The PDK used here is IHP SG13G2 with a modified .lib file: the timing, capacitance and power values were changed, while the .lef, .gds and wire RC files are unchanged. All results below are for the modified .lib, and differ from what the original PDK gives.

File: config.mk
export PLATFORM = ihp-sg13g2
export DESIGN_NAME = if_id_fetch_queue
export DESIGN_NICKNAME = d
export VERILOG_FILES = /design/src/rtl/if_id_fetch_queue.sv
export SDC_FILE = /design/constraint.sdc
export NUM_CORES = 1
export LEC_CHECK = 0
export ABC_AREA = 0
export BUFFER_PORTS_ARGS = -buffer_cell sg13g2_buf_2
export CAP_MARGIN = 20
export CORE_UTILIZATION = 28
export DETAILED_ROUTE_END_ITERATION = 6
export LIB_FILES = /design/modified/sg13g2_stdcell_typ_1p20V_25C.lib
export MAX_ROUTING_LAYER = Metal4
export SETUP_SLACK_MARGIN = 0.4
export SKIP_CTS_REPAIR_TIMING = 1
export SYNTH_ARGS = -nofsm -noshare
export SYNTH_HDL_FRONTEND = slang
export SYNTH_SLANG_ARGS = --single-unit
File: constraint.sdc
create_clock -name Clk -period 1.4 [get_ports Clk]
set_input_delay 0.14 -clock Clk [delete_from_list [all_inputs] [get_ports Clk]]
set_output_delay 0.14 -clock Clk [all_outputs]
set_load 0.01 [all_outputs]
File: src/rtl/if_id_fetch_queue.sv
// rtl/if_id_fetch_queue.sv - FIFO between fetch and decode with flush and NOP bubble on empty
module if_id_fetch_queue #(
    parameter int                INST_W   = 32,
    parameter int                PC_W     = 32,
    parameter int                DEPTH    = 4,
    parameter logic [INST_W-1:0] NOP_INST = 32'h00000000
) (
    input  logic                       Clk,
    input  logic                       Rst,
    input  logic                       push_valid,
    input  logic [INST_W-1:0]          push_inst,
    input  logic [PC_W-1:0]            push_pc,
    output logic                       push_ready,
    input  logic                       pop_ready,
    output logic                       pop_valid,
    output logic [INST_W-1:0]          pop_inst,
    output logic [PC_W-1:0]            pop_pc,
    input  logic                       flush,
    output logic [$clog2(DEPTH+1)-1:0] count
);

    localparam int PTR_W = $clog2(DEPTH);
    localparam int CNT_W = $clog2(DEPTH + 1);
    localparam logic [CNT_W-1:0] FULL_CNT = CNT_W'(DEPTH);

    logic [PC_W+INST_W-1:0] mem [DEPTH];
    logic [PTR_W-1:0]       wr_ptr;
    logic [PTR_W-1:0]       rd_ptr;
    logic                   push_fire;
    logic                   pop_fire;

    // Ready/valid depend on registered occupancy only; flush blocks both transfers.
    always_comb begin
        push_ready = (count != FULL_CNT);
        pop_valid  = (count != '0);
        push_fire  = push_valid & push_ready & ~flush;
        pop_fire   = pop_ready & pop_valid & ~flush;
    end

    // Head is read straight from storage; an empty queue presents a NOP bubble to decode.
    always_comb begin
        pop_inst = NOP_INST;
        pop_pc   = '0;
        if (pop_valid) begin
            pop_inst = mem[rd_ptr][INST_W-1:0];
            pop_pc   = mem[rd_ptr][PC_W+INST_W-1:INST_W];
        end
    end

    // Storage write; contents need no reset because count gates visibility.
    always_ff @(posedge Clk) begin
        if (push_fire) begin
            mem[wr_ptr] <= {push_pc, push_inst};
        end
    end

    // Pointer and occupancy update; flush and reset empty the queue.
    always_ff @(posedge Clk or posedge Rst) begin
        if (Rst) begin
            wr_ptr <= '0;
            rd_ptr <= '0;
            count  <= '0;
        end else if (flush) begin
            wr_ptr <= '0;
            rd_ptr <= '0;
            count  <= '0;
        end else begin
            if (push_fire) begin
                wr_ptr <= wr_ptr + PTR_W'(1);
            end
            if (pop_fire) begin
                rd_ptr <= rd_ptr + PTR_W'(1);
            end
            case ({push_fire, pop_fire})
                2'b10:   count <= count + CNT_W'(1);
                2'b01:   count <= count - CNT_W'(1);
                default: count <= count;
            endcase
        end
    end

endmodule

File: ihp-sg13g2_excerpts/config.mk
# Some lines of ihp-sg13g2/config.mk
# A value set with ?= is a default, which the design's own settings replace.
export DONT_USE_CELLS += \
sg13g2_lgcp_1 \
sg13g2_sighold \
sg13g2_slgcp_1 \
sg13g2_dfrbp_2
export IO_PLACER_V ?= Metal2
export IO_PLACER_H ?= Metal3
export CORE_MARGIN ?= 17.5
export PLACE_DENSITY ?= 0.65
export MIN_ROUTING_LAYER    ?= Metal2
export MAX_ROUTING_LAYER    ?= Metal5
File: ihp-sg13g2_excerpts/tech.lef
# Some lines of ihp-sg13g2/lef/sg13g2_tech.lef
LAYER Metal1
  TYPE ROUTING ;
  DIRECTION HORIZONTAL ;
  PITCH 0.42 ;
  WIDTH 0.16 ;
END Metal1
LAYER Metal2
  TYPE ROUTING ;
  DIRECTION VERTICAL ;
  PITCH 0.48 ;
  WIDTH 0.20 ;
END Metal2
LAYER Metal3
  TYPE ROUTING ;
  DIRECTION HORIZONTAL ;
  PITCH 0.42 ;
  WIDTH 0.20 ;
END Metal3
LAYER Metal4
  TYPE ROUTING ;
  DIRECTION VERTICAL ;
  PITCH 0.48 ;
  WIDTH 0.20 ;
END Metal4
LAYER Metal5
  TYPE ROUTING ;
  DIRECTION HORIZONTAL ;
  PITCH 0.42 ;
  WIDTH 0.20 ;
END Metal5
# Some lines of ihp-sg13g2/lef/sg13g2_stdcell.lef
SITE CoreSite
  CLASS CORE ;
  SIZE 0.48 BY 3.78 ;
END CoreSite
File: ihp-sg13g2_excerpts/setRC.tcl
# Some lines of ihp-sg13g2/setRC.tcl
# Resistance in kohm and capacitance in pF, per um of wire. Final timing uses extracted values instead.
set_layer_rc -layer Metal2 -resistance 2.53519E-03 -capacitance 1.69121E-04
set_layer_rc -layer Metal3 -resistance 1.54329E-03 -capacitance 1.82832E-04
set_layer_rc -layer Metal4 -resistance 6.31424E-04 -capacitance 1.66454E-04
set_layer_rc -layer Metal5 -resistance 6.84051E-04 -capacitance 8.57431E-05
set_wire_rc -signal -resistance 2.07259E-03 -capacitance 1.73072E-04
set_wire_rc -clock -resistance 2.48603E-03 -capacitance 1.44812E-04
File: ihp-sg13g2_excerpts/modified/cells.lib
/* Modified .lib (not the original IHP SG13G2 values) */
/* An excerpt, not the whole library; the values are the modified ones that the flow read. Cells:
   for some kinds of gate, the type with the most total area after synthesis. Some cells of the
   worst setup path after synthesis are included. Some of that path's arcs have their delay table,
   with only the index points near the path's slews and loads. Where several tables fit an arc's
   edges, the slowest sets its delay; tables that set no delay on this path are left out. The other
   tables are samples, cut to their first index points. Other cells, attributes and tables are
   omitted. */
/* /design/modified/sg13g2_stdcell_typ_1p20V_25C.lib (modified) */
library (sg13g2_stdcell_typ_1p20V_25C) {
  delay_model : table_lookup;
  capacitive_load_unit (1,pf);
  leakage_power_unit : "1pW";
  time_unit : "1ns";
  voltage_unit : "1V";
  nom_voltage : 1.2;
  power_lut_template (POWER_7x7ds1) {
    variable_1 : input_transition_time;
    variable_2 : total_output_net_capacitance;
  }
  lu_table_template (TIMING_DELAY_7x7ds1) {
    variable_1 : input_net_transition;
    variable_2 : total_output_net_capacitance;
  }
  power_lut_template (passive_POWER_7x1ds1) {
    variable_1 : input_transition_time;
  }
  cell (sg13g2_a21oi_1) {
    area : 9.072;
    cell_leakage_power : 127.069;
    pin (Y) {
      direction : "output";
      function : "!((A1*A2)+B1)";
      max_capacitance : 0.3;
    }
    pin (A1) {
      direction : "input";
      capacitance : 0.00304406;
      rise_capacitance : 0.00301578;
      fall_capacitance : 0.00307234;
    }
    pin (A2) {
      direction : "input";
      capacitance : 0.00307998;
      rise_capacitance : 0.00312678;
      fall_capacitance : 0.00303319;
    }
    pin (B1) {
      direction : "input";
      capacitance : 0.00290707;
      rise_capacitance : 0.00297829;
      fall_capacitance : 0.00283587;
    }
  }
  cell (sg13g2_a21oi_2) {
    area : 14.5152;
    pin (Y) {
      direction : "output";
      function : "!((A1*A2)+B1)";
      max_capacitance : 0.6;
      timing () {
        related_pin : "A2";
        timing_sense : negative_unate;
        timing_type : combinational;
        cell_rise (TIMING_DELAY_7x7ds1) {
          index_1 ("0.0186, 0.0966");
          index_2 ("0.001, 0.0468");
          values ( \
            "0.0729234, 0.265584", \
            "0.112324, 0.312964" \
          );
        }
      }
    }
    pin (A1) {
      direction : "input";
      capacitance : 0.00587117;
      rise_capacitance : 0.00581569;
      fall_capacitance : 0.00592664;
    }
    pin (A2) {
      direction : "input";
      capacitance : 0.00614108;
      rise_capacitance : 0.00623307;
      fall_capacitance : 0.00604909;
    }
    pin (B1) {
      direction : "input";
      capacitance : 0.00569651;
      rise_capacitance : 0.00583947;
      fall_capacitance : 0.00555355;
    }
  }
  cell (sg13g2_and2_1) {
    area : 9.072;
    cell_leakage_power : 143.114;
    pin (X) {
      direction : "output";
      function : "(A*B)";
      max_capacitance : 0.3;
      internal_power () {
        related_pin : "B";
        rise_power (POWER_7x7ds1) {
          index_1 ("0.0186, 0.0966, 0.174");
          index_2 ("0.001, 0.0234, 0.039");
          values ( \
            "0.00421153, 0.00442844, 0.00442971", \
            "0.00407866, 0.00427283, 0.00432475", \
            "0.00405445, 0.00421631, 0.00423505" \
          );
        }
      }
    }
    pin (A) {
      direction : "input";
      capacitance : 0.00236458;
      rise_capacitance : 0.00236626;
      fall_capacitance : 0.00236289;
    }
    pin (B) {
      direction : "input";
      capacitance : 0.00235859;
      rise_capacitance : 0.00240823;
      fall_capacitance : 0.00230895;
    }
  }
  cell (sg13g2_and4_1) {
    area : 14.5152;
    pin (X) {
      direction : "output";
      function : "(A*B*C*D)";
      max_capacitance : 0.3;
      timing () {
        related_pin : "D";
        timing_sense : positive_unate;
        timing_type : combinational;
        cell_rise (TIMING_DELAY_7x7ds1) {
          index_1 ("0.0966, 0.174");
          index_2 ("0.001, 0.0234");
          values ( \
            "0.244724, 0.366238", \
            "0.274695, 0.397736" \
          );
        }
      }
    }
    pin (A) {
      direction : "input";
      capacitance : 0.00220389;
      rise_capacitance : 0.00219145;
      fall_capacitance : 0.00221632;
    }
    pin (B) {
      direction : "input";
      capacitance : 0.00232108;
      rise_capacitance : 0.00235314;
      fall_capacitance : 0.00228902;
    }
    pin (C) {
      direction : "input";
      capacitance : 0.00231681;
      rise_capacitance : 0.00235752;
      fall_capacitance : 0.00227609;
    }
    pin (D) {
      direction : "input";
      capacitance : 0.00232421;
      rise_capacitance : 0.0023737;
      fall_capacitance : 0.00227471;
    }
  }
  cell (sg13g2_buf_16) {
    area : 45.36;
    cell_leakage_power : 1440.81;
    pin (X) {
      direction : "output";
      function : "A";
      max_capacitance : 4.8;
    }
    pin (A) {
      direction : "input";
      capacitance : 0.0182434;
      rise_capacitance : 0.0185493;
      fall_capacitance : 0.0179375;
    }
  }
  cell (sg13g2_buf_8) {
    area : 23.5872;
    pin (X) {
      direction : "output";
      function : "A";
      max_capacitance : 2.4;
      timing () {
        related_pin : "A";
        timing_sense : positive_unate;
        timing_type : combinational;
        cell_rise (TIMING_DELAY_7x7ds1) {
          index_1 ("0.0186, 0.0966");
          index_2 ("0.001, 0.1872");
          values ( \
            "0.0597813, 0.137721", \
            "0.100236, 0.179434" \
          );
        }
      }
    }
    pin (A) {
      direction : "input";
      capacitance : 0.00916538;
      rise_capacitance : 0.00931847;
      fall_capacitance : 0.00901231;
    }
  }
  cell (sg13g2_dfrbpq_1) {
    area : 48.9888;
    cell_leakage_power : 801.51;
    pin (Q) {
      direction : "output";
      function : "IQ";
      max_capacitance : 0.3;
      timing () {
        related_pin : "CLK";
        timing_sense : non_unate;
        timing_type : rising_edge;
        cell_rise (TIMING_DELAY_7x7ds1) {
          index_1 ("0.0186, 0.0966, 0.174");
          index_2 ("0.001, 0.0234");
          values ( \
            "0.161001, 0.228203", \
            "0.199699, 0.267493", \
            "0.226139, 0.293807" \
          );
        }
      }
    }
    pin (CLK) {
      direction : "input";
      capacitance : 0.00199417;
      rise_capacitance : 0.00213793;
      fall_capacitance : 0.00182645;
      internal_power () {
        rise_power (passive_POWER_7x1ds1) {
          index_1 ("0.0186, 0.0966");
          values ( \
            "0.00651761, 0.00628969" \
          );
        }
      }
    }
    pin (D) {
      direction : "input";
      capacitance : 0.00102213;
      rise_capacitance : 0.00101486;
      fall_capacitance : 0.0010294;
    }
    pin (RESET_B) {
      direction : "input";
      capacitance : 0.0036624;
      rise_capacitance : 0.00366954;
      fall_capacitance : 0.00365643;
    }
    ff (IQ,IQN) {
      clear : "RESET_B'";
      clocked_on : "CLK";
      next_state : "D";
    }
  }
  cell (sg13g2_inv_1) {
    area : 5.4432;
    cell_leakage_power : 69.9336;
    pin (Y) {
      direction : "output";
      function : "!(A)";
      max_capacitance : 0.3;
      timing () {
        related_pin : "A";
        timing_sense : negative_unate;
        timing_type : combinational;
        cell_rise (TIMING_DELAY_7x7ds1) {
          index_1 ("0.0186, 0.0966");
          index_2 ("0.001, 0.0234");
          values ( \
            "0.038456, 0.158757", \
            "0.0744885, 0.238199" \
          );
        }
      }
    }
    pin (A) {
      direction : "input";
      capacitance : 0.00283878;
      rise_capacitance : 0.00289001;
      fall_capacitance : 0.00278755;
    }
  }
  cell (sg13g2_mux2_1) {
    area : 18.144;
    cell_leakage_power : 298.07;
    pin (X) {
      direction : "output";
      function : "(!S*A0)+(S*A1)";
      max_capacitance : 0.3;
      timing () {
        related_pin : "S";
        timing_sense : negative_unate;
        timing_type : combinational;
        when : "(A0 * !A1)";
        cell_fall (TIMING_DELAY_7x7ds1) {
          index_1 ("0.0186, 0.0966, 0.174");
          index_2 ("0.001, 0.0234");
          values ( \
            "0.163556, 0.241527", \
            "0.202951, 0.280836", \
            "0.228054, 0.305801" \
          );
        }
      }
      internal_power () {
        related_pin : "S";
        rise_power (POWER_7x7ds1) {
          index_1 ("0.0186, 0.0966, 0.174");
          index_2 ("0.001, 0.0234, 0.039");
          values ( \
            "0.00653527, 0.00680931, 0.00682911", \
            "0.00646951, 0.00672965, 0.00677169", \
            "0.00644705, 0.00665621, 0.00670056" \
          );
        }
      }
    }
    pin (A0) {
      direction : "input";
      capacitance : 0.00283616;
      rise_capacitance : 0.00287947;
      fall_capacitance : 0.00279284;
    }
    pin (A1) {
      direction : "input";
      capacitance : 0.0029423;
      rise_capacitance : 0.00298544;
      fall_capacitance : 0.00289917;
    }
    pin (S) {
      direction : "input";
      capacitance : 0.00515132;
      rise_capacitance : 0.00519852;
      fall_capacitance : 0.00510411;
    }
  }
  cell (sg13g2_nand3_1) {
    area : 9.072;
    cell_leakage_power : 90.6722;
    pin (Y) {
      direction : "output";
      function : "!(A*B*C)";
      max_capacitance : 0.3;
      timing () {
        related_pin : "A";
        timing_sense : negative_unate;
        timing_type : combinational;
        cell_rise (TIMING_DELAY_7x7ds1) {
          index_1 ("0.0186, 0.0966");
          index_2 ("0.001, 0.0234");
          values ( \
            "0.0466259, 0.162685", \
            "0.0897154, 0.24091" \
          );
        }
      }
    }
    pin (A) {
      direction : "input";
      capacitance : 0.00264939;
      rise_capacitance : 0.00268248;
      fall_capacitance : 0.0026163;
    }
    pin (B) {
      direction : "input";
      capacitance : 0.00276873;
      rise_capacitance : 0.00286572;
      fall_capacitance : 0.00267174;
    }
    pin (C) {
      direction : "input";
      capacitance : 0.00274084;
      rise_capacitance : 0.00285223;
      fall_capacitance : 0.00262944;
    }
  }
  cell (sg13g2_nor2_1) {
    area : 7.2576;
    cell_leakage_power : 96.1913;
    pin (Y) {
      direction : "output";
      function : "!(A+B)";
      max_capacitance : 0.3;
    }
    pin (A) {
      direction : "input";
      capacitance : 0.00255417;
      rise_capacitance : 0.00253023;
      fall_capacitance : 0.00257811;
    }
    pin (B) {
      direction : "input";
      capacitance : 0.00245201;
      rise_capacitance : 0.00251393;
      fall_capacitance : 0.00239009;
    }
  }
  cell (sg13g2_nor2_2) {
    area : 10.8864;
    pin (Y) {
      direction : "output";
      function : "!(A+B)";
      max_capacitance : 0.3;
      timing () {
        related_pin : "A";
        timing_sense : negative_unate;
        timing_type : combinational;
        cell_fall (TIMING_DELAY_7x7ds1) {
          index_1 ("0.0186, 0.0966");
          index_2 ("0.001, 0.0234, 0.039");
          values ( \
            "0.0234084, 0.0503087, 0.0677069", \
            "0.048401, 0.0910463, 0.112553" \
          );
        }
      }
    }
    pin (A) {
      direction : "input";
      capacitance : 0.00487479;
      rise_capacitance : 0.00483638;
      fall_capacitance : 0.00491319;
    }
    pin (B) {
      direction : "input";
      capacitance : 0.00470763;
      rise_capacitance : 0.00483094;
      fall_capacitance : 0.00458431;
    }
  }
  cell (sg13g2_o21ai_1) {
    area : 9.072;
    cell_leakage_power : 120.308;
    pin (Y) {
      direction : "output";
      function : "!((A1+A2)*B1)";
      max_capacitance : 0.3;
      timing () {
        related_pin : "A1";
        timing_sense : negative_unate;
        timing_type : combinational;
        cell_rise (TIMING_DELAY_7x7ds1) {
          index_1 ("0.0186, 0.0966");
          index_2 ("0.001, 0.0234");
          values ( \
            "0.0728572, 0.243753", \
            "0.10393, 0.279075" \
          );
        }
      }
    }
    pin (A1) {
      direction : "input";
      capacitance : 0.00343898;
      rise_capacitance : 0.00353346;
      fall_capacitance : 0.0033445;
    }
    pin (A2) {
      direction : "input";
      capacitance : 0.00340741;
      rise_capacitance : 0.00359809;
      fall_capacitance : 0.00321673;
    }
    pin (B1) {
      direction : "input";
      capacitance : 0.00327382;
      rise_capacitance : 0.00336561;
      fall_capacitance : 0.00318203;
    }
  }
  cell (sg13g2_or3_1) {
    area : 12.7008;
    cell_leakage_power : 195.077;
    pin (X) {
      direction : "output";
      function : "(A+B+C)";
      max_capacitance : 0.3;
      timing () {
        related_pin : "A";
        timing_sense : positive_unate;
        timing_type : combinational;
        cell_rise (TIMING_DELAY_7x7ds1) {
          index_1 ("0.0186, 0.0966, 0.174");
          index_2 ("0.001, 0.0234");
          values ( \
            "0.0626197, 0.128231", \
            "0.102279, 0.168273", \
            "0.129242, 0.196295" \
          );
        }
      }
    }
    pin (A) {
      direction : "input";
      capacitance : 0.0018419;
      rise_capacitance : 0.00184942;
      fall_capacitance : 0.0018344;
    }
    pin (B) {
      direction : "input";
      capacitance : 0.00179462;
      rise_capacitance : 0.00182071;
      fall_capacitance : 0.00176852;
    }
    pin (C) {
      direction : "input";
      capacitance : 0.00170619;
      rise_capacitance : 0.00177457;
      fall_capacitance : 0.00163781;
    }
  }
  cell (sg13g2_tiehi) {
    area : 7.2576;
    cell_leakage_power : 114.39;
    pin (L_HI) {
      direction : "output";
      function : "1";
    }
  }
  cell (sg13g2_xor2_1) {
    area : 14.5152;
    cell_leakage_power : 280.922;
    pin (X) {
      direction : "output";
      function : "(A^B)";
      max_capacitance : 0.3;
      timing () {
        related_pin : "A";
        timing_sense : non_unate;
        timing_type : combinational;
        cell_rise (TIMING_DELAY_7x7ds1) {
          index_1 ("0.0186, 0.0966");
          index_2 ("0.001, 0.0234");
          values ( \
            "0.103358, 0.335574", \
            "0.153718, 0.39383" \
          );
        }
      }
    }
    pin (A) {
      direction : "input";
      capacitance : 0.00482603;
      rise_capacitance : 0.00488347;
      fall_capacitance : 0.00476858;
    }
    pin (B) {
      direction : "input";
      capacitance : 0.00431391;
      rise_capacitance : 0.00438209;
      fall_capacitance : 0.00424574;
    }
  }
}
# results with the modified .lib
After elaboration in Yosys (flattened, before gate mapping):

Memory sizes are Yosys's and may differ from the RTL's.
Cells that the tools add are included.

* register bits after elaboration: 7
* bits in latches: 0
* bits in writable memories: 256
* bits in read-only memories: 0
* bits of input ports: 69
* output and inout bits: 69
* memories: 1

Memory list
* mem: words 4, width 64, read ports 1, clocked after Yosys merged registers in 0, write ports 1, RTL line 26 `logic [PC_W+INST_W-1:0] mem [DEPTH];`

* $add $sub $neg: 4
* $mul: 0
* divide/modulo/power cells: 0
* order comparisons: 0
* equality and inequality tests: 3
* shift operators: 0
* mux-type cells: 10
* bitwise logic cells: 5
* reductions and logical operators: 4

Operators by type and width (number)
* 32-bit 2-to-1 mux: 2
* 2-bit 2-to-1 mux: 4
* 3-bit one-hot mux with 2 select lines: 1
* 3-bit nonzero test: 2
* 2-bit by 1-bit adder with 2-bit output, second input constant: 2
* 1-bit bitwise AND: 4
* 2-bit nonzero test: 2
* 3-bit by 1-bit adder with 3-bit output, second input constant: 1
* 3-bit 2-to-1 mux: 1
* 3-bit inequality test, second input constant: 1
* 3-bit by 1-bit subtractor with 3-bit output, second input constant: 1
* 2-bit by 1-bit equality test with 1-bit output, second input constant: 1
* 2-bit equality test, second input constant: 1
* 1-bit 2-to-1 mux: 2
* 1-bit NOT: 1

Depth between registers and ports, before layout:

* depth in word-level cells: 6
* depth in mapped cells: 8
* mapped depth without buffers: 4

Worst setup path before layout:

Ideal clock, no wire load.

* path type: register to register
* from: register count[1]
* to: memory mem[3][10] (netlist bit)
* library setup time: 127 ps
* data arrival time: 1223 ps
* required time: 1273 ps
* slack: 50 ps
* stages on the path, launching flop included: 8
* path buffers: 3
* cell sequence: dfrbpq_1 buf_8 nor2_2 a21oi_2 and4_1 buf_8 buf_8 mux2_1

* word-level cells in the longest chain between the ends: 5

Ends and longest elaborated chain
* start: declaration: RTL line 19 `output logic [$clog2(DEPTH+1)-1:0] count`
* start signal: assignment: RTL line 75 `2'b10: count <= count + CNT_W'(1);`
* start signal: assignment: RTL line 76 `2'b01: count <= count - CNT_W'(1);`
* start signal: assignment: RTL line 77 `default: count <= count;`
* 3-bit inequality test: RTL line 34 `push_ready = (count != FULL_CNT);`
* 1-bit bitwise AND (2 in series): RTL line 36 `push_fire = push_valid & push_ready & ~flush;`
* 1-bit 2-to-1 mux: RTL line 52 `if (push_fire) begin`
* 1-bit 2-to-1 mux (implied by the code): RTL line 53 `mem[wr_ptr] <= {push_pc, push_inst};`
* end: declaration: RTL line 26

No other way between the ends.

Final worst setup path:

* from: register rd_ptr[0]
* to: output pop_pc[11]

* word-level cells in the longest chain between the ends: 2

Ends and longest elaborated chain
* start: declaration: RTL line 28 `logic [PTR_W-1:0] rd_ptr;`
* start signal: assignment: RTL line 72 `rd_ptr <= rd_ptr + PTR_W'(1);`
* memory read 4 x 64 bit
* 32-bit 2-to-1 mux: RTL line 44 `if (pop_valid) begin`
* end: declaration: RTL line 17 `output logic [PC_W-1:0] pop_pc,`

No other way between the ends.

Use of the excerpt's cells after synthesis:

Cells by type
* dfrbpq_1: number 263, area of all instances 12884.1 um^2
* mux2_1: number 257, area of all instances 4663.0 um^2
* and2_1: number 65, area of all instances 589.7 um^2
* buf_16: number 11, area of all instances 499.0 um^2
* buf_8: number 15, area of all instances 353.8 um^2
* nor2_1: number 8, area of all instances 58.1 um^2
* or3_1: number 3, area of all instances 38.1 um^2
* xor2_1: number 2, area of all instances 29.0 um^2
* a21oi_1: number 3, area of all instances 27.2 um^2
* inv_1: number 5, area of all instances 27.2 um^2
* nand3_1: number 3, area of all instances 27.2 um^2
* a21oi_2: number 1, area of all instances 14.5 um^2
* and4_1: number 1, area of all instances 14.5 um^2
* nor2_2: number 1, area of all instances 10.9 um^2
* o21ai_1: number 1, area of all instances 9.1 um^2
* tiehi: number 1, area of all instances 7.3 um^2
* types not in the excerpt (13): number 111, area of all instances 2883.1 um^2
* total: number 751, area of all instances 22135.7 um^2

Worst setup path after synthesis, arc by arc:

Ideal clock, no wire load.

* path type: register to register
* clock arrival at the launching flip-flop: 0.0000 ns

Arc by arc
* dfrbpq_1: arc CLK->Q, edge in and out rise->rise, input transition 0.0000 ns, load capacitance 0.0193 pF, cell delay 0.2066 ns
* buf_8: arc A->X, edge in and out rise->rise, input transition 0.0901 ns, load capacitance 0.0246 pF, cell delay 0.1069 ns
* nor2_2: arc A->Y, edge in and out rise->fall, input transition 0.0310 ns, load capacitance 0.0087 pF, cell delay 0.0375 ns
* a21oi_2: arc A2->Y, edge in and out fall->rise, input transition 0.0405 ns, load capacitance 0.0179 pF, cell delay 0.1558 ns
* and4_1: arc D->X, edge in and out rise->rise, input transition 0.1447 ns, load capacitance 0.0093 pF, cell delay 0.3088 ns
* buf_8: arc A->X, edge in and out rise->rise, input transition 0.0929 ns, load capacitance 0.0767 pF, cell delay 0.1305 ns
* buf_8: arc A->X, edge in and out rise->rise, input transition 0.0572 ns, load capacitance 0.0520 pF, cell delay 0.1013 ns
* mux2_1: arc S->X, edge in and out rise->fall, input transition 0.0433 ns, load capacitance 0.0010 pF, cell delay 0.1762 ns

* data arrival time: 1.2235 ns
* required time: 1.2731 ns
* slack: 0.0497 ns

# results with the modified .lib
==> summary.txt <==
Status
  • Status: finished with violations
  • Failing checks: negative setup slack

Power
  • Leakage: 6160 nW
  • Max VDD drop: 8320 uV
  • Power density cells: 539 nW/um^2

STA
  • Setup TNS: -3.82 ns
  • Final Slew Violations: 0
  • Final Hold Vio Count: 0
  • Slew margin rel.: 0.876
  • Final cycle utilization of the critical path: 1.05
  • RSZ-0062 raised after global routing: true
  • Worst-Margin Slew: 0.310 ns
  • Crit path time final: 1.47 ns
  • Setup WS post-layout: -0.0659 ns
  • Clk_skew: 0.00470 ns
  • Setup Viol. Count Final: 115
  • Max-fanout violation count: 0
  • Max Freq: 682 MHz

Critical path
  • Worst path cell trace: buf_16, buf_16, buf_8, mux4_1, and2_1, buf_2
  • CP top delay family: buffers and inverters
  • Crit-path max cell delay: 0.26 ns
  • Worst EP arrival: 1.33 ns
  • Setup Crit Path Kind: register to primary output
  • Top cell by count, worst path: buf_16
  • Worst Path Buf+Inv: 4
  • CP max-delay cell: mux4_1
  • CP Data Required Time: 1.26 ns
  • Critical path peak fanout: 8
  • Crit end category: primary output
  • Startpoint types: register
  • Worst reg2reg setup slack: -0.06 ns

Floorplan
  • Die Span Y: 316 microns
  • # IOs: 138
  • Core Area: 78500 sq um
  • Starting Density: 0.282
  • Full die area: 100000 sq um
  • Row Count: 74
  • Tapcell Cnt: 0
  • Die width: 316 microns

Flow run
  • Maxcap violations: 0

Global routing
  • Total Routing Usage GR: 0.0715
  • Initial antenna violation count: 0
  • Total gr overflow: 0
  • Largest net degree at the start of global routing: 9
  • First-pass GRT wire length: 59400 microns
  • Vias in the first global route: 7866

Drt
  • DRT Metal2 WL: 21700 microns
  • DRC Markers: 0
  • DR iter-0 viols: 195
  • First-pass iteration count of the detailed router: 4
  • WL Metal4: 133 microns
  • Metal3 WL: 18500 microns
  • WL final: 40400 microns
  • DR WL/cell: 31.4 microns
  • Vias post-DR: 7033
  • Vias/cell: 5.47
  • Post-route ant nets: 0

Cells and area
  • Most common cell after layout, fill and taps aside: dfrbpq_1
  • Nets: 1348
  • Area Growth Syn to Fin: 38.1%
  • Commonest non-fill, non-tap cells in the layout: dfrbpq_1, mux2_1, tiehi
  • Non-Filler Instances: 1285
  • Inserted Diodes: 0
  • Ratio of cells with drive above 1 in the final layout: 0.247

Clock network
  • Worst skew pair latency: 0.30 ns
  • Max clock buf depth: 3
  • Htree depth: 3
  • CTS tree: built
  • # clock sinks: 263
  • CTS clock-pin slew for the worst setup and hold paths: 0.02 ns
  • Cts bufs inserted: 42
  • Root Buffer Master: buf_16

Synth
  • Area contributors post-synth: dfrbpq_1, mux2_1, mux4_1
  • Sequential area share after synthesis: 0.582
  • Synth unique cells: 29
  • Mapped cell area: 22100 sq um
  • Seq cells post-synth: 263
  • Synth Flop Type: dfrbpq_1
  • YS warnings: 1
  • Mean Syn Cell Area: 29.5 sq um
  • Cells after Synth: 751
  • Synth top area share: 0.582
  • Post-synth top area cell: dfrbpq_1

Hold path
  • Hold Crit Class: input pin to register

Placed design
  • Placer congestion estimate: 0.629
  • DP HPWL: 29500 microns
  • PortBufs: 137
  • Placed cell count: 1179
==> synthesized netlist by cell type, types with 4 or more instances <==
library cell and n:
buf_1 21, nor2_1 8, and2_1 65, inv_1 5, mux2_1 257, dfrbpq_1 263, buf_16 11, buf_8 15
nor2b_1 4, mux4_1 64, buf_4 7
==> final timing paths <==
path	startpoint	endpoint	depth (start not counted)
worst max-delay path	rd_ptr[0]	pop_pc[11]	6
worst min-delay path	push_pc[19]	mem[2][51]	2
worst max register to register	count[1]	mem[0][49]	9
worst min register to register	mem[3][33]	mem[3][33]	1
max in group asynchronous	Rst	wr_ptr[0]	2
min in group asynchronous	Rst	rd_ptr[0]	2
==> worst reg2reg max path: stages (launching register included) <==
cell	delay (ns)
dfrbpq_2	0.20
nor2_2	0.05
a21oi_2	0.16
buf_2	0.13
nand3b_1	0.17
buf_2	0.17
buf_8	0.10
buf_16	0.09
buf_16	0.10
mux2_1	0.16
==> power by group <==
part	total, mW	switching, mW	internal, mW
clock network	5.67	2.21	3.46
logic	2.51	0.951	1.56
registers	8.30	0.702	7.60
==> registers in the layout, indices dropped and copies added (netlist names) <==
| name | count |
|---|---|
| wr_ptr | 2 |
| mem | 256 |
| rd_ptr | 2 |
| count | 3 |
==> through the flow <==
step	instance area, sq um	utilization	hold slack (ns)	total power, mW	setup WS, ns
6_report	30600	0.389	0.0854	16.5	-0.0659
5_1_grt	30600	0.389	0.0322	17.3	-0.193
4_1_cts	27800	0.354	0.0266	16.3	-0.298
3_5_place_dp	25600	0.326	0.335	10.6	-0.248
3_3_place_gp	25600	0.326	0.333	10.5	-0.286
2_1_floorplan	24200	-	0.282	9.70	0.128
==> metal layers <==
layer	global-route usage	part of all wire	vias up
Metal5	-	0	-
Metal4	0	0.0033	0
Metal3	0.0891	0.46	21
Metal2	0.121	0.54	3189
Metal1	-	-	3823
==> logic make-up after synthesis <==
family	share of synthesized area
xor gates and xnor gates	0.00197
AOI/OAI and AO/OA	0.00295
and+or+nand+nor	0.0394
DFF	0.582
other	0.000328
muxes	0.321
buffers and inverters	0.0525
==> final cells by class <==
| class | count | area, sq um |
|---|---|---|
| Tie cell | 256 | 1860 |
| Timing Repair Buffer | 286 | 5460 |
| Inverter | 5 | 27.2 |
| Clock buffer | 50 | 2230 |
| Sequential cell | 263 | 12900 |
| Fill cell | 4585 | 48000 |
| Multi-Input combinational cell | 425 | 8110 |
(Power assumes the default switching activity.)
